Note: the PDK is modified. The flow below ran on ASAP7 with modified .lib files, in which the cells' delays, pin capacitances and power were randomly rescaled. The results are therefore not those of the original ASAP7. The other PDK files (.lef, .gds, wire RC) are unchanged.

$ cat src/rtl/display_pkg.sv
// Shared definitions for the display path: page encodings, default timing
// parameters and the page rotation order. Used by the scheduler and the
// digit mux so both agree on what each content code means.
package display_pkg;

  typedef enum logic [1:0] {
    TIME24 = 2'b00,
    TIME12 = 2'b01,
    DATE   = 2'b10,
    YEAR   = 2'b11
  } content_e;

  localparam int SCAN_DIV_DEF     = 100000;
  localparam int DWELL_FRAMES_DEF = 500;

  // Page rotation order: TIME24 -> TIME12 -> DATE -> YEAR -> TIME24.
  function automatic content_e next_content(input content_e cur);
    content_e nxt;
    case (cur)
      TIME24:  nxt = TIME12;
      TIME12:  nxt = DATE;
      DATE:    nxt = YEAR;
      default: nxt = TIME24;
    endcase
    return nxt;
  endfunction

endpackage

$ cat src/rtl/display_scheduler_if.sv
// Display scheduler bus: button/auto-rotate requests in, page selection,
// active digit, blanking and frame strobe out.
//   master : request side (drives mode_btn, auto_en)
//   slave  : scheduler side (drives content, clk_quick, blank, frame_tick)
interface display_scheduler_if;
  import display_pkg::*;

  logic       mode_btn;
  logic       auto_en;
  content_e   content;
  logic [1:0] clk_quick;
  logic       blank;
  logic       frame_tick;

  modport master (
    output mode_btn, auto_en,
    input  content, clk_quick, blank, frame_tick
  );

  modport slave (
    input  mode_btn, auto_en,
    output content, clk_quick, blank, frame_tick
  );

endinterface

$ cat src/rtl/display_scheduler_scan_counter.sv
// scan_counter: digit scan timebase. A prescaler counts 0..SCAN_DIV-1; the
// last count is a scan step, which advances the 2-bit digit index.
// Ports:
//   clk, rst_n  : clock, async active-low reset
//   clk_quick   : registered active digit index, 0 = rightmost
//   step        : high for the cycle where the prescaler is at terminal count
//   frame_end   : step while the last digit (index 3) is active
module scan_counter #(
  parameter int SCAN_DIV = display_pkg::SCAN_DIV_DEF
) (
  input  logic       clk,
  input  logic       rst_n,
  output logic [1:0] clk_quick,
  output logic       step,
  output logic       frame_end
);

  localparam int CNT_W = (SCAN_DIV > 1) ? $clog2(SCAN_DIV) : 1;

  logic [CNT_W-1:0] presc;

  assign step      = (presc == CNT_W'(SCAN_DIV - 1));
  assign frame_end = step && (clk_quick == 2'd3);

  always_ff @(posedge clk or negedge rst_n) begin
    if (!rst_n) begin
      presc     <= '0;
      clk_quick <= 2'd0;
    end else if (step) begin
      presc     <= '0;
      clk_quick <= clk_quick + 2'd1;
    end else begin
      presc     <= presc + 1'b1;
    end
  end

endmodule

$ cat src/rtl/display_scheduler.sv
// display_scheduler: chooses which page the 4-digit display shows and when.
// Page changes are deferred to frame boundaries so a frame never mixes two
// pages; the frame right after a change is blanked.
// Ports:
//   clk, rst_n : clock, async active-low reset
//   bus        : slave side of display_scheduler_if
//                (mode_btn, auto_en in; content, clk_quick, blank, frame_tick out)
//
// Page state (content register):
//   state  | meaning
//   TIME24 | 24-hour time
//   TIME12 | 12-hour time
//   DATE   | date
//   YEAR   | year
module display_scheduler
  import display_pkg::*;
#(
  parameter int SCAN_DIV     = SCAN_DIV_DEF,
  parameter int DWELL_FRAMES = DWELL_FRAMES_DEF
) (
  input  logic                clk,
  input  logic                rst_n,
  display_scheduler_if.slave  bus
);

  // Zero-width guard for DWELL_FRAMES == 1 (dwell then always expires).
  localparam int DW_W = (DWELL_FRAMES > 1) ? $clog2(DWELL_FRAMES) : 1;

  logic [1:0] clk_quick;
  logic       step;
  logic       frame_end;

  scan_counter #(.SCAN_DIV(SCAN_DIV)) u_scan (
    .clk       (clk),
    .rst_n     (rst_n),
    .clk_quick (clk_quick),
    .step      (step),
    .frame_end (frame_end)
  );

  content_e        content_q, content_d;
  logic            pending_q, pending_d;
  logic [DW_W-1:0] dwell_q,   dwell_d;
  logic            blank_q,   blank_d;
  logic            tick_q,    tick_d;

  logic frame_bnd;
  logic dwell_expire;
  logic advance;

  assign frame_bnd    = step && frame_end;
  assign dwell_expire = bus.auto_en && (dwell_q == DW_W'(DWELL_FRAMES - 1));
  // Only the registered pending flag counts, so a press landing on the
  // boundary cycle waits for the next frame.
  assign advance      = frame_bnd && (pending_q || dwell_expire);

  always_ff @(posedge clk or negedge rst_n) begin
    if (!rst_n) begin
      content_q <= TIME24;
      pending_q <= 1'b0;
      dwell_q   <= '0;
      blank_q   <= 1'b0;
      tick_q    <= 1'b0;
    end else begin
      content_q <= content_d;
      pending_q <= pending_d;
      dwell_q   <= dwell_d;
      blank_q   <= blank_d;
      tick_q    <= tick_d;
    end
  end

  always_comb begin
    content_d = content_q;
    pending_d = pending_q;
    dwell_d   = dwell_q;
    blank_d   = blank_q;
    tick_d    = frame_bnd;

    // Presses while a request is outstanding are dropped.
    if (pending_q) begin
      if (frame_bnd) pending_d = 1'b0;
    end else if (bus.mode_btn) begin
      pending_d = 1'b1;
    end

    if (!bus.auto_en) begin
      dwell_d = '0;
    end else if (frame_bnd) begin
      dwell_d = advance ? '0 : dwell_q + 1'b1;
    end

    // Blank exactly the frame that follows a page change.
    if (frame_bnd) blank_d = advance;

    if (advance) content_d = next_content(content_q);
  end

  assign bus.content    = content_q;
  assign bus.clk_quick  = clk_quick;
  assign bus.blank      = blank_q;
  assign bus.frame_tick = tick_q;

endmodule

$ cat src/flat_wrapper.sv
// flat-port wrapper written by rule: the top's interface ports become plain ports
module display_scheduler_flat import display_pkg::*;
#(
  parameter int SCAN_DIV     = SCAN_DIV_DEF,
  parameter int DWELL_FRAMES = DWELL_FRAMES_DEF
)
  (clk, rst_n, bus_mode_btn, bus_auto_en, bus_content, bus_clk_quick, bus_blank, bus_frame_tick);
  display_scheduler_if bus_i ();
  input  logic clk;
  input  logic rst_n;
  input wire logic [$bits(bus_i.mode_btn)-1:0] bus_mode_btn;
  input wire logic [$bits(bus_i.auto_en)-1:0] bus_auto_en;
  output wire logic [$bits(bus_i.content)-1:0] bus_content;
  output wire logic [$bits(bus_i.clk_quick)-1:0] bus_clk_quick;
  output wire logic [$bits(bus_i.blank)-1:0] bus_blank;
  output wire logic [$bits(bus_i.frame_tick)-1:0] bus_frame_tick;
  assign bus_i.mode_btn = bus_mode_btn;
  assign bus_i.auto_en = bus_auto_en;
  assign bus_content = bus_i.content;
  assign bus_clk_quick = bus_i.clk_quick;
  assign bus_blank = bus_i.blank;
  assign bus_frame_tick = bus_i.frame_tick;
  display_scheduler #(.SCAN_DIV(SCAN_DIV), .DWELL_FRAMES(DWELL_FRAMES)) u_core (.clk(clk), .rst_n(rst_n), .bus(bus_i));
endmodule
$ cat config.mk
export PLATFORM = asap7
export DESIGN_NAME = display_scheduler_flat
export DESIGN_NICKNAME = d
export VERILOG_FILES = /design/src/rtl/display_pkg.sv /design/src/rtl/display_scheduler_if.sv /design/src/rtl/display_scheduler_scan_counter.sv /design/src/rtl/display_scheduler.sv /design/src/flat_wrapper.sv
export SDC_FILE = /design/constraint.sdc
export NUM_CORES = 1
export LEC_CHECK = 0
export ABC_AREA = 0
export BUFFER_PORTS_ARGS = -buffer_cell BUFx4_ASAP7_75t_R
export CORE_MARGIN = 1.5
export CORE_UTILIZATION = 40
export CORNER = WC
export DETAILED_ROUTE_END_ITERATION = 16
export PLACE_DENSITY = 0.67
export RECOVER_POWER = 100
export SETUP_SLACK_MARGIN = 2.0
export SYNTH_ARGS = -nofsm -noshare
export SYNTH_HDL_FRONTEND = slang
export SYNTH_SLANG_ARGS = --single-unit
export TNS_END_PERCENT = 20
export WC_NLDM_LIB_FILES = /design/modified/asap7sc7p5t_AO_RVT_SS_nldm_211120.lib /design/modified/asap7sc7p5t_INVBUF_RVT_SS_nldm_220122.lib /design/modified/asap7sc7p5t_OA_RVT_SS_nldm_211120.lib /design/modified/asap7sc7p5t_SIMPLE_RVT_SS_nldm_211120.lib /design/modified/asap7sc7p5t_SEQ_RVT_SS_nldm_220123.lib
$ cat constraint.sdc
# times in ps, capacitances in fF
create_clock -name clk -period 850 [get_ports clk]
set_input_delay 85 -clock clk [delete_from_list [all_inputs] [get_ports clk]]
set_output_delay 85 -clock clk [all_outputs]
set_load 1 [all_outputs]
$ cat asap7_excerpts/config.mk
# Some lines of asap7/config.mk
# The design's config.mk overrides what is set with ?=.
export DONT_USE_CELLS          = *x1p*_ASAP7* *xp*_ASAP7*
export DONT_USE_CELLS          += SDF* ICG*
export MIN_ROUTING_LAYER       ?= M2
export MIN_CLK_ROUTING_LAYER   ?= M4
export MAX_ROUTING_LAYER       ?= M7
$ cat asap7_excerpts/tech.lef
# Some lines of asap7/lef/asap7_tech_1x_201209.lef
LAYER M2
  TYPE ROUTING ;
  DIRECTION HORIZONTAL ;
  WIDTH 0.018 ;
  PITCH 0.045 0.036 ;
END M2
LAYER M3
  TYPE ROUTING ;
  DIRECTION VERTICAL ;
  PITCH 0.036 ;
  WIDTH 0.018 ;
END M3
LAYER M4
  TYPE ROUTING ;
  DIRECTION HORIZONTAL ;
  PITCH 0.048 ;
  WIDTH 0.024 ;
END M4
LAYER M5
  TYPE ROUTING ;
  DIRECTION VERTICAL ;
  PITCH 0.048 ;
  WIDTH 0.024 ;
END M5
LAYER M6
  TYPE ROUTING ;
  DIRECTION HORIZONTAL ;
  PITCH 0.064 ;
  WIDTH 0.032 ;
END M6
LAYER M7
  TYPE ROUTING ;
  DIRECTION VERTICAL ;
  PITCH 0.064 ;
  WIDTH 0.032 ;
  TYPE ROUTING ;
  DIRECTION VERTICAL ;
END M7
# Some lines of asap7/lef/asap7sc7p5t_28_R_1x_220121a.lef
SITE asap7sc7p5t
  CLASS CORE ;
  SIZE 0.054 BY 0.270 ;
END asap7sc7p5t
$ cat asap7_excerpts/setRC.tcl
# Some lines of asap7/setRC.tcl
# Resistance in kohm and capacitance in fF, per um of wire. Final timing uses extracted values instead.
set_layer_rc -layer M2 -resistance 4.62311E-02 -capacitance 1.84542E-01
set_layer_rc -layer M3 -resistance 3.63251E-02 -capacitance 1.53955E-01
set_layer_rc -layer M4 -resistance 2.03083E-02 -capacitance 1.89434E-01
set_layer_rc -layer M5 -resistance 1.93005E-02 -capacitance 1.71593E-01
set_layer_rc -layer M6 -resistance 1.18619E-02 -capacitance 1.76146E-01
set_layer_rc -layer M7 -resistance 1.25311E-02 -capacitance 1.47030E-01
set_wire_rc -signal -resistance 3.23151E-02 -capacitance 1.73323E-01
set_wire_rc -clock -resistance 5.13971E-02 -capacitance 1.44549E-01
$ cat asap7_excerpts/modified/cells.lib
/* Modified .lib (not the original ASAP7 values) */
/* Excerpt of the modified library that the flow read. It holds, for a selection of cell families,
   the type with the most total area after synthesis of run 1. Some cells of the worst setup path
   after layout of run 1 are included. Some of that path's arcs have their delay table, with only
   the index points near the path's slews and loads. Of an arc's conditions, only those that set its
   delay on the path are kept. Further tables are examples, with their first few index points only.
   All files have the units and conditions of the first. Other cells, attributes and tables are
   omitted. */
/* /design/modified/asap7sc7p5t_AO_RVT_SS_nldm_211120.lib (modified) */
library (asap7sc7p5t_AO_RVT_SS_nldm_211120) {
  delay_model : table_lookup;
  capacitive_load_unit (1,ff);
  leakage_power_unit : "1pW";
  time_unit : "1ps";
  voltage_unit : "1V";
  nom_voltage : 0.63;
  lu_table_template (delay_template_7x7_x1) {
    variable_1 : input_net_transition;
    variable_2 : total_output_net_capacitance;
  }
  cell (AO21x1_ASAP7_75t_R) {
    area : 0.08748;
    leakage_power () {
      value : 1707.26;
    }
    pin (Y) {
      direction : output;
      function : "(A1 * A2) + (B)";
      timing () {
        related_pin : "A2";
        timing_sense : positive_unate;
        timing_type : combinational;
        cell_fall (delay_template_7x7_x1) {
          index_1 ("20, 40, 80");
          index_2 ("1.44, 2.88");
          values ( \
            "53.3051, 64.6107", \
            "61.4421, 72.7771", \
            "73.1813, 84.9683" \
          );
        }
      }
    }
    pin (A1) {
      direction : input;
      capacitance : 0.421895;
      rise_capacitance : 0.421895;
      fall_capacitance : 0.415789;
    }
    pin (A2) {
      direction : input;
      capacitance : 0.433167;
      rise_capacitance : 0.432971;
      fall_capacitance : 0.433167;
    }
    pin (B) {
      direction : input;
      capacitance : 0.433896;
      rise_capacitance : 0.43078;
      fall_capacitance : 0.433896;
    }
  }
}
/* /design/modified/asap7sc7p5t_INVBUF_RVT_SS_nldm_220122.lib (modified) */
library (asap7sc7p5t_INVBUF_RVT_SS_nldm_211120) {
  lu_table_template (delay_template_7x7_x1) {
    variable_1 : input_net_transition;
    variable_2 : total_output_net_capacitance;
  }
  cell (BUFx2_ASAP7_75t_R) {
    area : 0.0729;
    leakage_power () {
      value : 2225.36;
    }
    pin (Y) {
      direction : output;
      function : "A";
      timing () {
        related_pin : "A";
        timing_sense : positive_unate;
        timing_type : combinational;
        cell_rise (delay_template_7x7_x1) {
          index_1 ("5, 10");
          index_2 ("1.44, 2.88");
          values ( \
            "29.2885, 35.6458", \
            "31.565, 37.9507" \
          );
        }
      }
    }
    pin (A) {
      direction : input;
      capacitance : 0.359615;
      rise_capacitance : 0.359615;
      fall_capacitance : 0.359526;
    }
  }
  cell (INVx1_ASAP7_75t_R) {
    area : 0.04374;
    leakage_power () {
      value : 749.587;
    }
    pin (Y) {
      direction : output;
      function : "!A";
      timing () {
        related_pin : "A";
        timing_sense : negative_unate;
        timing_type : combinational;
        cell_rise (delay_template_7x7_x1) {
          index_1 ("5, 10, 20");
          index_2 ("0.72, 1.44");
          values ( \
            "10.0354, 14.7695", \
            "11.8226, 16.5894", \
            "15.3621, 20.2291" \
          );
        }
      }
    }
    pin (A) {
      direction : input;
      capacitance : 0.486163;
      rise_capacitance : 0.486163;
      fall_capacitance : 0.485614;
    }
  }
}
/* /design/modified/asap7sc7p5t_OA_RVT_SS_nldm_211120.lib (modified) */
library (asap7sc7p5t_OA_RVT_SS_nldm_211120) {
  lu_table_template (delay_template_7x7_x1) {
    variable_1 : input_net_transition;
    variable_2 : total_output_net_capacitance;
  }
  power_lut_template (power_template_7x7_x1) {
    variable_1 : input_transition_time;
    variable_2 : total_output_net_capacitance;
  }
  cell (OAI21x1_ASAP7_75t_R) {
    area : 0.11664;
    leakage_power () {
      value : 2100.13;
    }
    pin (Y) {
      direction : output;
      function : "(!A1 * !A2) + (!B)";
      timing () {
        related_pin : "A1";
        timing_sense : negative_unate;
        timing_type : combinational;
        cell_rise (delay_template_7x7_x1) {
          index_1 ("5, 10, 20");
          index_2 ("0.72, 1.44, 2.88");
          values ( \
            "17.2278, 22.5587, 33.0567", \
            "18.8361, 24.1417, 34.7152", \
            "22.2852, 27.6041, 38.197" \
          );
        }
      }
      internal_power () {
        related_pin : "B";
        when : "(!A1 * A2)";
        rise_power (power_template_7x7_x1) {
          index_1 ("5, 10, 20");
          index_2 ("0.72, 1.44");
          values ( \
            "0.262916, 0.266206", \
            "0.258243, 0.261525", \
            "0.25194, 0.256362" \
          );
        }
      }
    }
    pin (A1) {
      direction : input;
      capacitance : 0.843157;
      rise_capacitance : 0.843157;
      fall_capacitance : 0.835154;
    }
    pin (A2) {
      direction : input;
      capacitance : 0.716981;
      rise_capacitance : 0.716981;
      fall_capacitance : 0.715449;
    }
    pin (B) {
      direction : input;
      capacitance : 0.957399;
      rise_capacitance : 0.956645;
      fall_capacitance : 0.957399;
    }
  }
}
/* /design/modified/asap7sc7p5t_SIMPLE_RVT_SS_nldm_211120.lib (modified) */
library (asap7sc7p5t_SIMPLE_RVT_SS_nldm_211120) {
  lu_table_template (delay_template_7x7_x1) {
    variable_1 : input_net_transition;
    variable_2 : total_output_net_capacitance;
  }
  power_lut_template (power_template_7x7_x1) {
    variable_1 : input_transition_time;
    variable_2 : total_output_net_capacitance;
  }
  cell (AND2x2_ASAP7_75t_R) {
    area : 0.08748;
    leakage_power () {
      value : 4787.94;
    }
    pin (Y) {
      direction : output;
      function : "(A * B)";
      timing () {
        related_pin : "B";
        timing_sense : positive_unate;
        timing_type : combinational;
        cell_rise (delay_template_7x7_x1) {
          index_1 ("20, 40");
          index_2 ("1.44, 2.88");
          values ( \
            "32.8624, 38.5289", \
            "39.1545, 44.7979" \
          );
        }
      }
    }
    pin (A) {
      direction : input;
      capacitance : 0.429596;
      rise_capacitance : 0.429596;
      fall_capacitance : 0.419668;
    }
    pin (B) {
      direction : input;
      capacitance : 0.470772;
      rise_capacitance : 0.470292;
      fall_capacitance : 0.470772;
    }
  }
  cell (NAND2x1_ASAP7_75t_R) {
    area : 0.08748;
    leakage_power () {
      value : 1580.85;
    }
    pin (Y) {
      direction : output;
      function : "(!A) + (!B)";
      timing () {
        related_pin : "A";
        timing_sense : negative_unate;
        timing_type : combinational;
        cell_rise (delay_template_7x7_x1) {
          index_1 ("5, 10, 20");
          index_2 ("0.72, 1.44");
          values ( \
            "18.8702, 24.8537", \
            "20.943, 26.9779", \
            "25.4027, 31.401" \
          );
        }
      }
    }
    pin (A) {
      direction : input;
      capacitance : 0.63818;
      rise_capacitance : 0.63818;
      fall_capacitance : 0.61577;
    }
    pin (B) {
      direction : input;
      capacitance : 0.637866;
      rise_capacitance : 0.637803;
      fall_capacitance : 0.637866;
    }
  }
  cell (NOR3x1_ASAP7_75t_R) {
    area : 0.16038;
    leakage_power () {
      value : 3899.76;
    }
    pin (Y) {
      direction : output;
      function : "(!A * !B * !C)";
      timing () {
        related_pin : "A";
        timing_sense : negative_unate;
        timing_type : combinational;
        cell_rise (delay_template_7x7_x1) {
          index_1 ("5, 10");
          index_2 ("0.72, 1.44");
          values ( \
            "17.3704, 23.3895", \
            "18.7025, 24.7869" \
          );
        }
      }
    }
    pin (A) {
      direction : input;
      capacitance : 0.915121;
      rise_capacitance : 0.915121;
      fall_capacitance : 0.911643;
    }
    pin (B) {
      direction : input;
      capacitance : 0.887075;
      rise_capacitance : 0.860479;
      fall_capacitance : 0.887075;
    }
    pin (C) {
      direction : input;
      capacitance : 0.853686;
      rise_capacitance : 0.821881;
      fall_capacitance : 0.853686;
    }
  }
  cell (OR3x1_ASAP7_75t_R) {
    area : 0.08748;
    leakage_power () {
      value : 1382;
    }
    pin (Y) {
      direction : output;
      function : "(A) + (B) + (C)";
    }
    pin (A) {
      direction : input;
      capacitance : 0.532704;
      rise_capacitance : 0.532704;
      fall_capacitance : 0.531986;
    }
    pin (B) {
      direction : input;
      capacitance : 0.495576;
      rise_capacitance : 0.48918;
      fall_capacitance : 0.495576;
    }
    pin (C) {
      direction : input;
      capacitance : 0.496081;
      rise_capacitance : 0.487415;
      fall_capacitance : 0.496081;
    }
  }
  cell (OR5x1_ASAP7_75t_R) {
    area : 0.11664;
    pin (Y) {
      direction : output;
      function : "(A) + (B) + (C) + (D) + (E)";
      timing () {
        related_pin : "A";
        timing_sense : positive_unate;
        timing_type : combinational;
        cell_fall (delay_template_7x7_x1) {
          index_1 ("20, 40, 80");
          index_2 ("2.88, 5.76");
          values ( \
            "97.2988, 119.499", \
            "102.41, 124.61", \
            "114.422, 136.702" \
          );
        }
      }
    }
    pin (A) {
      direction : input;
      capacitance : 0.468566;
      rise_capacitance : 0.468566;
      fall_capacitance : 0.466547;
    }
    pin (B) {
      direction : input;
      capacitance : 0.421697;
      rise_capacitance : 0.415648;
      fall_capacitance : 0.421697;
    }
    pin (C) {
      direction : input;
      capacitance : 0.420198;
      rise_capacitance : 0.412324;
      fall_capacitance : 0.420198;
    }
    pin (D) {
      direction : input;
      capacitance : 0.42144;
      rise_capacitance : 0.412165;
      fall_capacitance : 0.42144;
    }
    pin (E) {
      direction : input;
      capacitance : 0.45752;
      rise_capacitance : 0.447285;
      fall_capacitance : 0.45752;
    }
  }
  cell (TIEHIx1_ASAP7_75t_R) {
    area : 0.04374;
    leakage_power () {
      value : 2.07648;
    }
    pin (H) {
      direction : output;
      function : "1";
    }
  }
  cell (XOR2x2_ASAP7_75t_R) {
    area : 0.16038;
    leakage_power () {
      value : 5661.43;
    }
    pin (Y) {
      direction : output;
      function : "(A * !B) + (!A * B)";
      timing () {
        related_pin : "B";
        timing_sense : negative_unate;
        timing_type : combinational;
        when : "A";
        cell_rise (delay_template_7x7_x1) {
          index_1 ("20, 40, 80");
          index_2 ("1.44, 2.88, 5.76");
          values ( \
            "80.4705, 89.5049, 105.057", \
            "90.4993, 99.5088, 115.087", \
            "105.455, 114.442, 130.048" \
          );
        }
      }
      internal_power () {
        related_pin : "B";
        when : "!A";
        rise_power (power_template_7x7_x1) {
          index_1 ("5, 10");
          index_2 ("1.44, 2.88");
          values ( \
            "0.237936, 0.245214", \
            "0.236476, 0.24346" \
          );
        }
      }
    }
    pin (A) {
      direction : input;
      capacitance : 0.593078;
      rise_capacitance : 0.548455;
      fall_capacitance : 0.593078;
    }
    pin (B) {
      direction : input;
      capacitance : 0.630809;
      rise_capacitance : 0.630809;
      fall_capacitance : 0.625206;
    }
  }
}
/* /design/modified/asap7sc7p5t_SEQ_RVT_SS_nldm_220123.lib (modified) */
library (asap7sc7p5t_SEQ_RVT_SS_nldm_220123) {
  lu_table_template (delay_template_7x7) {
    variable_1 : input_net_transition;
    variable_2 : total_output_net_capacitance;
  }
  power_lut_template (passive_power_template_7x1) {
    variable_1 : input_transition_time;
  }
  cell (DFFASRHQNx1_ASAP7_75t_R) {
    area : 0.37908;
    leakage_power () {
      value : 9130.01;
    }
    pin (QN) {
      direction : output;
      function : "IQN";
      timing () {
        related_pin : "CLK";
        timing_sense : non_unate;
        timing_type : rising_edge;
        cell_fall (delay_template_7x7) {
          index_1 ("40, 80, 160");
          index_2 ("2.88, 5.76, 11.52");
          values ( \
            "145.434, 171.097, 211.994", \
            "159.25, 184.94, 225.843", \
            "178.825, 204.519, 245.446" \
          );
        }
      }
    }
    pin (CLK) {
      direction : input;
      capacitance : 0.329826;
      rise_capacitance : 0.329826;
      fall_capacitance : 0.329381;
      internal_power () {
        when : "(!D * !RESETN * !SETN * !QN)";
        rise_power (passive_power_template_7x1) {
          index_1 ("5, 10, 20");
          values ( \
            "0.295053, 0.292867, 0.289406" \
          );
        }
      }
    }
    pin (D) {
      direction : input;
      capacitance : 0.401136;
      rise_capacitance : 0.401136;
      fall_capacitance : 0.396487;
    }
    pin (RESETN) {
      direction : input;
      capacitance : 0.535059;
      rise_capacitance : 0.535059;
      fall_capacitance : 0.53281;
    }
    pin (SETN) {
      direction : input;
      capacitance : 0.780072;
      rise_capacitance : 0.780072;
      fall_capacitance : 0.779684;
    }
    ff (IQN,IQNN) {
      clear : "!SETN";
      clocked_on : "CLK";
      next_state : "!D";
      preset : "!RESETN";
    }
  }
}
# results with the modified .lib
[Use of the excerpt's cells after synthesis of run 1]
Cells by type
  DFFASRHQNx1: number 33, area 12.510 um2
  XOR2x2: number 9, area 1.443 um2
  OAI21x1: number 8, area 0.933 um2
  AND2x2: number 10, area 0.875 um2
  OR3x1: number 10, area 0.875 um2
  INVx1: number 18, area 0.787 um2
  NAND2x1: number 9, area 0.787 um2
  AO21x1: number 6, area 0.525 um2
  OR5x1: number 3, area 0.350 um2
  BUFx2: number 4, area 0.292 um2
  NOR3x1: number 1, area 0.160 um2
  TIEHIx1: number 1, area 0.044 um2
  types not in the excerpt (17): number 38, area 4.403 um2
  total: number 150, area 23.984 um2

[Cell delays on the worst setup path of the routed design of run 1]
With extracted wires. A load is pins plus wire; the timer also models wire resistance, so a delay can differ from the table's value at that load.
Launch
  path type: reg-to-reg
  clock arrival at the launching flip-flop: 82.9 ps
Arcs
  DFFASRHQNx1: pins CLK -> QN, edges rise -> fall, wire delay to the input 0.0 ps, slew at the input 45.1 ps, fanout 5, output load 3.04 fF, arc delay 148.6 ps, arrival at the output 231.4 ps
  OR5x2: pins B -> Y, edges fall -> fall, wire delay to the input 0.2 ps, slew at the input 77.5 ps, fanout 6, output load 3.78 fF, arc delay 129.6 ps, arrival at the output 361.2 ps
  OR4x2: pins C -> Y, edges fall -> fall, wire delay to the input 0.5 ps, slew at the input 57.5 ps, fanout 1, output load 0.59 fF, arc delay 91.7 ps, arrival at the output 453.4 ps
  OR5x1: pins A -> Y, edges fall -> fall, wire delay to the input 0.1 ps, slew at the input 28.9 ps, fanout 6, output load 3.45 fF, arc delay 103.8 ps, arrival at the output 557.3 ps
  AO21x1: pins A2 -> Y, edges fall -> fall, wire delay to the input 0.3 ps, slew at the input 68.7 ps, fanout 3, output load 2.05 fF, arc delay 74.8 ps, arrival at the output 632.4 ps
  XOR2x2: pins B -> Y, edges fall -> rise, wire delay to the input 0.1 ps, slew at the input 42.7 ps, fanout 1, output load 0.50 fF, arc delay 85.6 ps, arrival at the output 718.1 ps
  AND2x2: pins B -> Y, edges rise -> rise, wire delay to the input 0.0 ps, slew at the input 21.6 ps, fanout 1, output load 0.46 fF, arc delay 29.5 ps, arrival at the output 747.6 ps
At the end point
  arrival: 747.6 ps
  data required time: 903.2 ps
  path slack: 155.6 ps

# results with the modified .lib
==> reports/qor.csv, run 1 <==
stage,metric,value,unit
outcome,outcome,"finished, final reports clean",
clock_network,CTS H-tree depth,2,
yosys,"FFs w/ async S/R, synth",1.00,
layout,final instance area,28.1,µm²
yosys,post-synth top area share,0.522,
critical_path,Critical Path AT,748,ps
yosys,Synth area leaders,"DFFASRHQNx1, XOR2x2, XNOR2x2",
critical_path,Worst Setup Start Kind,flop,
yosys,"flops & latches, synth",33,
grt,largest net degree at the start of global routing,34,
place,DP Worst Slack,163,ps
sta,Worst Clk Skew,7.04,ps
sta,Final Hold Viols,0,
pwr,Sw Pwr,11.3,µW
sta,max-slew violations,0,
yosys,"Warnings, synthesis",1,
detailed_routing,vias per std cell,5.52,
critical_path,Crit Path Class,flop to flop,
pwr,Comb pwr share,0.060,
yosys,post-synthesis compound-gate area fraction,0.0833,
yosys,largest family of logic cells by synthesized area,simple AND/OR/NAND/NOR gates,
sta,Slew headroom,0.348,
clock_network,sinks on the clock net,33,
yosys,cell area after synthesis,24.0,µm²
detailed_routing,WL final,337,µm
layout,ANT cells,0,
yosys,library cells used by synthesis,29,
sta,Fmax,1440,MHz
grt,first-pass GRT wire length,579,µm
critical_path,CP required,903,ps
flow_run,Max Cap Viol,0,
pwr,PD cells,1970,nW/µm²
clock_network,Worst-Skew Late Latency,84,ps
pwr,P_leak,482,nW
floorplanning,row cnt,28,
place,# port buffers,9,
grt,grt M4 use,0.0143,
grt,routing usage on M2,0.0902,
critical_path,"reg-to-reg slack, setup",156,ps
floorplanning,top-level I/O count,10,
grt,GRT busiest layer,M2,
sta,Final WS setup,156,ps
layout,number of filler cells placed in the layout,320,
layout,area of the multi-input gates,10.1,µm²
place,placed cell count,241,
floorplanning,die width,10.7,µm
floorplanning,die height,10.7,µm
yosys,Adder-Cell Fraction of Synth Area,0,
yosys,Mapped Cells,150,
place,DP HPWL,251,µm
place,GPL Wtd Cong,0.491,
worst_hold_path,Worst Hold Class,primary input to asynchronous set/reset pin,
sta,WHS,48.4,ps
detailed_routing,WL per Instance,1.35,µm
clock_network,Num CTS Buffers,5,
detailed_routing,drt first pass iters,2,
grt,total grt overflow,0,
floorplanning,initial cell density of the core,0.411,
layout,layout cell share with drive strength beyond 1,0.294,
place,dpl cell area,27.4,µm²
floorplanning,Placeable Area,58.4,µm²
critical_path,crit path capture type,flop,
yosys,synth cell count leaders,"DFFASRHQNx1, INVx1, AND2x2, OR3x1",
yosys,XOR/XNOR Fraction of Synth Area,0.114,
layout,area grow syn2layout,17.1,%
detailed_routing,DR iter-0 viols,13,
pwr,Max IR drop VDD,448,µV
clock_network,root buffer cell,BUFx2,
pwr,clock power share,0.391,
grt,GRT Total Usage,0.0399,
layout,Final Non-Filler Cells,250,
pwr,Power Total,55.3,µW
clock_network,clk buf depth,2,
sta,Worst-Margin Slew,209,ps
layout,Finished Core Util,0.481,
pwr,Cell Int Power,43.6,µW
layout,Nets,197,
clock_network,Post-CTS Setup Inserts,0,
clock_network,Worst-path clk slew,46,ps
yosys,"Top FF cell, synth",DFFASRHQNx1,
layout,register area,12.5,µm²
yosys,"count leader, synth",DFFASRHQNx1,
sta,fin crit share,0.817,
yosys,post-synthesis sequential area ratio,0.522,
detailed_routing,DRC violations left,0,
sta,Final setup violation count,0,
yosys,simple-gate portion of the synthesized area,0.224,
sta,min cycle time layout,694,ps
pwr,part of the power in registers,0.549,
detailed_routing,ANT nets after route,0,
clock_network,CTS tree,built,
floorplanning,die area,115,µm²
yosys,Post-Syn Area per Cell,0.160,µm²
yosys,Synth area leader,DFFASRHQNx1,
sta,RSZ-0062 raised after global routing,false,
detailed_routing,DR vias,1381,
pwr,sw frac,0.204,
grt,M3 GRT Util,0.0746,
grt,vias in the first global route,1275,
sta,setup TNS,0,ps
critical_path,crit-path max FO,6,
[layer usage]
layer	routed length, µm	up-vias	part of all wire
M6	0	0	0
M2	148	784	0.44
M4	21	9	0.062
M7	0	-	0
M1	-	542	-
M3	157	46	0.47
M5	10	0	0.030
[cell usage in the layout (no fill, tap or decap)]
cell         count
AND2x2          10
AND3x1           9
AND4x1           1
AND5x1           1
AO21x1           6
BUFx2            7
BUFx4            8
BUFx4f           2
DFFASRHQNx1     33
INVx1           18
INVx2            1
NAND2x1          9
NOR2x1           1
NOR3x1           1
OA211x2          1
OA21x2           2
OA31x2           1
OAI21x1          8
OR2x2            5
OR2x4            1
OR3x1           11
OR4x1            2
OR4x2            1
OR5x1            3
OR5x2            2
TIEHIx1         33
XNOR2x1          1
XNOR2x2          7
XOR2x2           9
[cell families after synthesis]
group,Yosys count
DFF,33
other,1
buffers and inverters,24
AOI/OAI and AO/OA,18
xor gates and xnor gates,17
and+or+nand+nor,57
[area by class of cell]
cell class | count | area share
tap | 56 | 0.0581
sequential | 33 | 0.445
clock buffer | 7 | 0.0213
tie | 33 | 0.0514
inverter | 18 | 0.0280
clock inverter | 1 | 0.00208
multi-input combinational | 92 | 0.360
timing repair buffer | 10 | 0.0343
[power groups by stage]
stage | logic, mW | clock network (mW) | registers, mW
after detailed placement | 0.00325 | 0 | 0.0314
final | 0.00330 | 0.0216 | 0.0304
after CTS | 0.00326 | 0.0221 | 0.0304
after global routing | 0.00357 | 0.0233 | 0.0304
after floorplan | 0.00226 | 0 | 0.0314
after global placement | 0.00326 | 0 | 0.0314
[repair_timing]
| action | CTS | global route |
|---|---|---|
| hold buffers | 0 | 1 |
| gates resized for setup | 0 | 0 |
| hold endpoints to repair | 0 | 22 |
[sequential cells by signal (all words and copies together) (netlist names)]
register / count
u_core.u_scan.clk_quick: 2
u_core.bus.frame_tick: 1
u_core.u_scan.presc: 17
u_core.bus.content: 2
u_core.bus.blank: 1
u_core.dwell_q: 9
u_core.pending_q: 1
[path summary, 6_finish.rpt]
check                                       start                      to  cells past startpoint
max reg2reg                u_core.u_scan.presc[0]       u_core.dwell_q[6]                      6
max in group asynchronous                   rst_n       u_core.dwell_q[1]                      2
min reg2reg                u_core.u_scan.presc[0]  u_core.u_scan.presc[0]                      0
max                        u_core.u_scan.presc[0]       u_core.dwell_q[6]                      6
min in group clk                     bus_mode_btn        u_core.pending_q                      4
min                                         rst_n  u_core.u_scan.presc[9]                      2
[critical path, stage by stage, from the launching register on]
cell and delay, ps:
DFFASRHQNx1 149, OR5x2 130, OR4x2 92, OR5x1 104
AO21x1 75, XOR2x2 86, AND2x2 30
(Power assumes the default switching activity.)
==> run 2, diff against run 1 <==
Clock period 850 ps to 720 ps, I/O delays scaled along.
# results with the modified .lib
==> reports/qor.csv, run 2 (same netlist as run 1, synthesis figures left out) <==
stage,metric,value,unit,change
outcome,outcome,"finished, final reports clean",,unchanged
layout,biggest regs,"u_core.u_scan.presc (17), u_core.dwell_q (9)",,unchanged
pwr,PD cells,2310,nW/µm²,was 1970 nW/µm²
pwr,P_leak,487,nW,was 482 nW
clock_network,Worst-path clk slew,48,ps,was 46 ps
floorplanning,Placeable Area,58.4,µm²,unchanged
place,# port buffers,9,,unchanged
critical_path,Worst Setup Start Kind,flop,,unchanged
detailed_routing,WL final,343,µm,was 337 µm
critical_path,worst r2r dst,u_core.dwell_q[5],,was u_core.dwell_q[6]
sta,Final Hold Viols,0,,unchanged
grt,M3 GRT Util,0.0790,,was 0.0746
place,GPL Wtd Cong,0.527,,was 0.491
grt,grt M4 use,0.0107,,was 0.0143
layout,most frequent cells in the layout,"DFFASRHQNx1, TIEHIx1, INVx1",,unchanged
sta,max-slew violations,0,,unchanged
sta,min cycle time layout,665,ps,was 694 ps
layout,area of the multi-input gates,10.1,µm²,unchanged
detailed_routing,WL per Instance,1.36,µm,was 1.35 µm
sta,Worst Clk Skew,6.82,ps,was 7.04 ps
critical_path,CP max-delay cell,DFFASRHQNx1,,unchanged
detailed_routing,ANT nets after route,0,,unchanged
critical_path,"reg-to-reg slack, setup",55,ps,was 156 ps
sta,Worst-Margin Slew,207,ps,was 209 ps
place,dpl cell area,27.7,µm²,was 27.4 µm²
floorplanning,die area,115,µm²,unchanged
flow_run,Max Cap Viol,0,,unchanged
layout,ANT cells,0,,unchanged
critical_path,Crit Path Class,flop to flop,,unchanged
critical_path,largest stage delay on the critical path,138,ps,was 149 ps
clock_network,CTS H-tree depth,2,,unchanged
layout,number of filler cells placed in the layout,311,,was 320
critical_path,CP bufs+invs,1,,was 0
sta,WHS,34.3,ps,was 48.4 ps
sta,Final setup violation count,0,,unchanged
detailed_routing,DRC violations left,0,,unchanged
layout,register area,12.5,µm²,unchanged
floorplanning,die width,10.7,µm,unchanged
layout,Final Non-Filler Cells,252,,was 250
clock_network,clk buf depth,2,,unchanged
clock_network,sinks on the clock net,33,,unchanged
floorplanning,top-level I/O count,10,,unchanged
critical_path,Critical Path AT,720,ps,was 748 ps
critical_path,crit path capture type,flop,,unchanged
floorplanning,initial cell density of the core,0.411,,unchanged
place,DP HPWL,257,µm,was 251 µm
layout,Top reg by flops,u_core.u_scan.presc,,unchanged
clock_network,Worst-Skew Late Latency,84,ps,about the same
critical_path,sequence of cells on the critical path,OR5x2 -> OR4x2 -> OR5x1 -> BUFx2 -> AO21x1 -> NAND2x1 -> AND3x1,,was OR5x2 -> OR4x2 -> OR5x1 -> AO21x1 -> XOR2x2 -> AND2x2
detailed_routing,DR vias,1416,,"was 1,381"
clock_network,Num CTS Buffers,5,,unchanged
sta,RSZ-0062 raised after global routing,false,,unchanged
grt,GRT Total Usage,0.0393,,was 0.0399
critical_path,"delay-heaviest family, CP",simple AND/OR/NAND/NOR gates,,unchanged
place,placed cell count,243,,was 241
sta,Slew headroom,0.353,,was 0.348
layout,area grow syn2layout,17.8,%,was 17.1%
detailed_routing,vias per std cell,5.62,,was 5.52
critical_path,CP required,774,ps,was 903 ps
grt,routing usage on M2,0.0799,,was 0.0902
detailed_routing,drt first pass iters,2,,unchanged
grt,largest net degree at the start of global routing,34,,unchanged
sta,fin crit share,0.924,,was 0.817
detailed_routing,DR iter-0 viols,19,,was 13
floorplanning,die height,10.7,µm,unchanged
worst_hold_path,Worst Hold Class,primary input to asynchronous set/reset pin,,unchanged
layout,Nets,199,,was 197
clock_network,root buffer cell,BUFx2,,unchanged
critical_path,cell count of the worst reg-to-reg path,7,,was 6
layout,layout cell share with drive strength beyond 1,0.301,,was 0.294
critical_path,crit-path max FO,6,,unchanged
floorplanning,row cnt,28,,unchanged
layout,final instance area,28.2,µm²,was 28.1 µm²
sta,setup TNS,0,ps,unchanged
grt,total grt overflow,0,,unchanged
layout,max reg flops,17,,unchanged
pwr,Max IR drop VDD,478,µV,was 448 µV
clock_network,CTS tree,built,,unchanged
critical_path,R2R Path Start,u_core.u_scan.presc[2],,was u_core.u_scan.presc[0]
grt,vias in the first global route,1310,,"was 1,275"
sta,Fmax,1500,MHz,was 1440 MHz
grt,first-pass GRT wire length,568,µm,was 579 µm
pwr,Power Total,65.4,µW,was 55.3 µW
grt,GRT busiest layer,M2,,unchanged
[run 2: changes by cell type in the layout (fill, tap and decap cells not counted)]
cell	delta
BUFx2	+2
[run 2: metrics by stage]
stage | utilization | setup slack (ps)
2_1_floorplan | - | 55.6
3_3_place_gp | 0.475 | 72.2
3_5_place_dp | 0.475 | 65.8
4_1_cts | 0.487 | 55.9
5_1_grt | 0.484 | 36.3
6_report | 0.484 | 54.9
[run 2: cell type report]
type                            instances  share of cell area
Clock inverter                          1             0.00207
Sequential cell                        33               0.443
Clock buffer                            7              0.0212
Multi-Input combinational cell         92               0.358
Tap cell                               56              0.0578
Tie cell                               33              0.0511
Inverter                               18              0.0279
Timing Repair Buffer                   12              0.0392
[run 2: what timing repair did]
action                                 4_1_cts  5_1_grt
hold buffers                                 1        0
endpoints found under the hold margin       33        0
setup buffers                                0        0
gates resized for setup                      0        0
[run 2: worst max-delay path by stage]
| stage | from | depth (start not counted) | slack, ps | end |
|---|---|---|---|---|
| 2_1_floorplan | u_core.u_scan.presc[0] | 6 | 56 | u_core.dwell_q[6] |
| 3_3_place_gp | u_core.u_scan.presc[2] | 6 | 72 | u_core.dwell_q[6] |
| 3_5_place_dp | u_core.u_scan.presc[2] | 6 | 66 | u_core.dwell_q[6] |
| 4_1_cts | u_core.u_scan.presc[2] | 6 | 56 | u_core.dwell_q[6] |
| 5_1_grt | u_core.u_scan.presc[2] | 7 | 36 | u_core.dwell_q[5] |
| 6_report | u_core.u_scan.presc[2] | 7 | 55 | u_core.dwell_q[5] |
[run 2: report_power, final]
part,switching (mW),total [mW],internal (mW)
Sequential,0.000159,0.0358,0.0355
Clock,0.0113,0.0257,0.0144
Combinational,0.00201,0.00383,0.00150
Total,0.0135,0.0654,0.0514
[run 2: layer usage]
metal  vias to the layer above  wire length (µm)
M7                           -                 0
M6                           0                 0
M5                           0                14
M4                          13                22
M3                          48               171
M2                         808               136
M1                         547                 -
[run 2: worst reg2reg max path: stages, from the launching register on]
cell         delay [ps]
DFFASRHQNx1         138
OR5x2               133
OR4x2                92
OR5x1                80
BUFx2                52
AO21x1               69
NAND2x1              31
AND3x1               41
==> run 3, diff against run 2 <==
Settings changed: CELL_PAD_IN_SITES_DETAIL_PLACEMENT set to 1, CELL_PAD_IN_SITES_GLOBAL_PLACEMENT set to 2, PLACE_DENSITY 0.67 to 0.85.
# results with the modified .lib
==> reports/qor.csv, run 3 (same netlist as run 1, synthesis figures left out) <==
stage,metric,value,unit,change
outcome,outcome,"finished, final reports clean",,unchanged
critical_path,crit-path max FO,6,,unchanged
layout,layout cell share with drive strength beyond 1,0.294,,was 0.301
clock_network,Num CTS Buffers,5,,unchanged
place,# port buffers,9,,unchanged
grt,GRT Total Usage,0.0465,,was 0.0393
floorplanning,row cnt,28,,unchanged
pwr,Cell Int Power,49.7,µW,was 51.4 µW
critical_path,Worst Setup Start Kind,flop,,unchanged
clock_network,Post-CTS Setup Inserts,0,,unchanged
pwr,Sw Pwr,12.7,µW,was 13.5 µW
detailed_routing,DR iter-0 viols,52,,was 19
clock_network,CTS tree,built,,unchanged
sta,RSZ-0062 raised after global routing,false,,unchanged
detailed_routing,WL final,398,µm,was 343 µm
sta,Fmax,1440,MHz,was 1500 MHz
detailed_routing,DR vias,1409,,"was 1,416"
place,DP Worst Slack,34.3,ps,was 65.8 ps
layout,biggest regs,"u_core.u_scan.presc (17), u_core.dwell_q (9)",,unchanged
grt,total grt overflow,0,,unchanged
clock_network,sinks on the clock net,33,,unchanged
critical_path,crit path to,u_core.dwell_q[6],,was u_core.dwell_q[5]
sta,max-slew violations,0,,unchanged
clock_network,Worst-Skew Late Latency,84,ps,about the same
critical_path,cell count of the worst reg-to-reg path,6,,was 7
critical_path,CP required,770,ps,was 774 ps
critical_path,R2R Path Start,u_core.u_scan.presc[1],,was u_core.u_scan.presc[2]
layout,Nets,198,,was 199
floorplanning,die height,10.7,µm,unchanged
layout,ANT cells,0,,unchanged
sta,Final setup violation count,0,,unchanged
pwr,clock power share,0.368,,was 0.393
layout,max reg flops,17,,unchanged
floorplanning,die area,115,µm²,unchanged
grt,vias in the first global route,1433,,"was 1,310"
grt,first-pass GRT wire length,673,µm,was 568 µm
critical_path,CP max-delay cell,DFFASRHQNx1,,unchanged
sta,Worst-Margin Slew,207,ps,about the same
clock_network,CTS H-tree depth,2,,unchanged
pwr,Comb pwr share,0.062,,was 0.059
sta,min cycle time layout,693,ps,was 665 ps
pwr,part of the power in registers,0.571,,was 0.548
critical_path,worst r2r dst,u_core.dwell_q[6],,was u_core.dwell_q[5]
pwr,PD cells,2240,nW/µm²,was 2310 nW/µm²
critical_path,crit path capture type,flop,,unchanged
detailed_routing,M2 wire length,140,µm,was 136 µm
sta,setup TNS,0,ps,unchanged
pwr,P_leak,483,nW,was 487 nW
critical_path,largest stage delay on the critical path,147,ps,was 138 ps
sta,Worst Clk Skew,7.24,ps,was 6.82 ps
clock_network,Worst-path clk slew,47,ps,was 48 ps
clock_network,clk buf depth,2,,unchanged
place,GPL Wtd Cong,0.515,,was 0.527
place,DP HPWL,314,µm,was 257 µm
layout,Top reg by flops,u_core.u_scan.presc,,unchanged
critical_path,"reg-to-reg slack, setup",27,ps,was 55 ps
layout,area grow syn2layout,17.0,%,was 17.8%
critical_path,Critical Path AT,743,ps,was 720 ps
sta,Slew headroom,0.352,,was 0.353
critical_path,Worst setup startpoint,u_core.u_scan.presc[1],,was u_core.u_scan.presc[2]
worst_hold_path,Worst Hold Class,primary input to asynchronous set/reset pin,,unchanged
floorplanning,die width,10.7,µm,unchanged
detailed_routing,vias per std cell,5.64,,was 5.62
clock_network,root buffer cell,BUFx2,,unchanged
sta,Final Hold Viols,0,,unchanged
floorplanning,top-level I/O count,10,,unchanged
sta,Final WS setup,27.4,ps,was 54.9 ps
pwr,Power Total,62.8,µW,was 65.4 µW
critical_path,sequence of cells on the critical path,OR5x2 -> OR4x2 -> OR5x1 -> AO21x1 -> XOR2x2 -> AND2x2,,was OR5x2 -> OR4x2 -> OR5x1 -> BUFx2 -> AO21x1 -> NAND2x1 -> AND3x1
sta,WHS,33.4,ps,was 34.3 ps
flow_run,Max Cap Viol,0,,unchanged
sta,fin crit share,0.962,,was 0.924
critical_path,Crit Path Class,flop to flop,,unchanged
pwr,Max IR drop VDD,497,µV,was 478 µV
layout,most frequent cells in the layout,"DFFASRHQNx1, TIEHIx1, INVx1",,unchanged
detailed_routing,ANT nets after route,0,,unchanged
detailed_routing,DRC violations left,0,,unchanged
grt,largest net degree at the start of global routing,34,,unchanged
detailed_routing,drt first pass iters,3,,was 2
floorplanning,initial cell density of the core,0.411,,unchanged
pwr,sw frac,0.201,,was 0.206
detailed_routing,M4 wire len,21,µm,was 22 µm
detailed_routing,WL per Instance,1.59,µm,was 1.36 µm
floorplanning,Placeable Area,58.4,µm²,unchanged
detailed_routing,M3 wire length,225,µm,was 171 µm
[run 3: cell count changes in the layout (fill, tap and decap cells not counted)]
cell    previous run  this run
BUFx4f             2         1
INVx2              1         0
[run 3: worst min-delay path by stage]
| stage | end | from | slack, ps | depth (start not counted) |
|---|---|---|---|---|
| floorplan | u_core.bus.blank | rst_n | 37 | 0 |
| global placement | u_core.dwell_q[2] | rst_n | 99 | 1 |
| detailed placement | u_core.dwell_q[2] | rst_n | 100 | 1 |
| CTS | u_core.dwell_q[2] | rst_n | 19 | 2 |
| global route | u_core.dwell_q[2] | rst_n | 38 | 2 |
| finish | u_core.dwell_q[2] | rst_n | 33 | 2 |
[run 3: repair_timing]
item	in CTS	in global routing
endpoints found under the hold margin	33	0
hold buffers	1	0
setup endpoints to repair	0	0
resized for setup	0	0
[run 3: stage by stage]
stage               std cells  area, µm²   util
floorplan                 182       25.4      -
global route              250       28.1  0.481
detailed placement        242       27.6  0.472
finish                    250       28.1  0.481
global placement          242       27.6  0.472
CTS                       250       28.2  0.483
[run 3: worst max-delay path: cells and delay by family, from the launching register on]
family	cells	cell delay [ps]
compound gates	1	75
simple gates	4	353
xor+xnor	1	86
flops	1	147
[run 3: power by group through the flow]
stage	clock network, mW	registers (mW)	logic (mW)
global placement	0	0.0370	0.00378
detailed placement	0	0.0371	0.00384
floorplan	0	0.0370	0.00261
finish	0.0231	0.0359	0.00387
global route	0.0246	0.0359	0.00415
CTS	0.0236	0.0359	0.00394
[run 3: metal layers]
metal / GRT usage / share of wire / vias to the layer above
M7: 0 / 0 / -
M6: 0 / 0 / 0
M5: 0.0159 / 0.025 / 0
M4: 0.0160 / 0.053 / 14
M3: 0.104 / 0.57 / 44
M2: 0.0892 / 0.35 / 807
M1: - / - / 544
[run 3: layout make-up]
cell class	instances	area (µm²)
multi-input cells	92	10.1
flip-flops and latches	33	12.5
tie cells	33	1.44
repair buffers	11	1.04
well taps	56	1.63
fillers	378	30.3
clock buffers	7	0.554
inverters	18	0.787
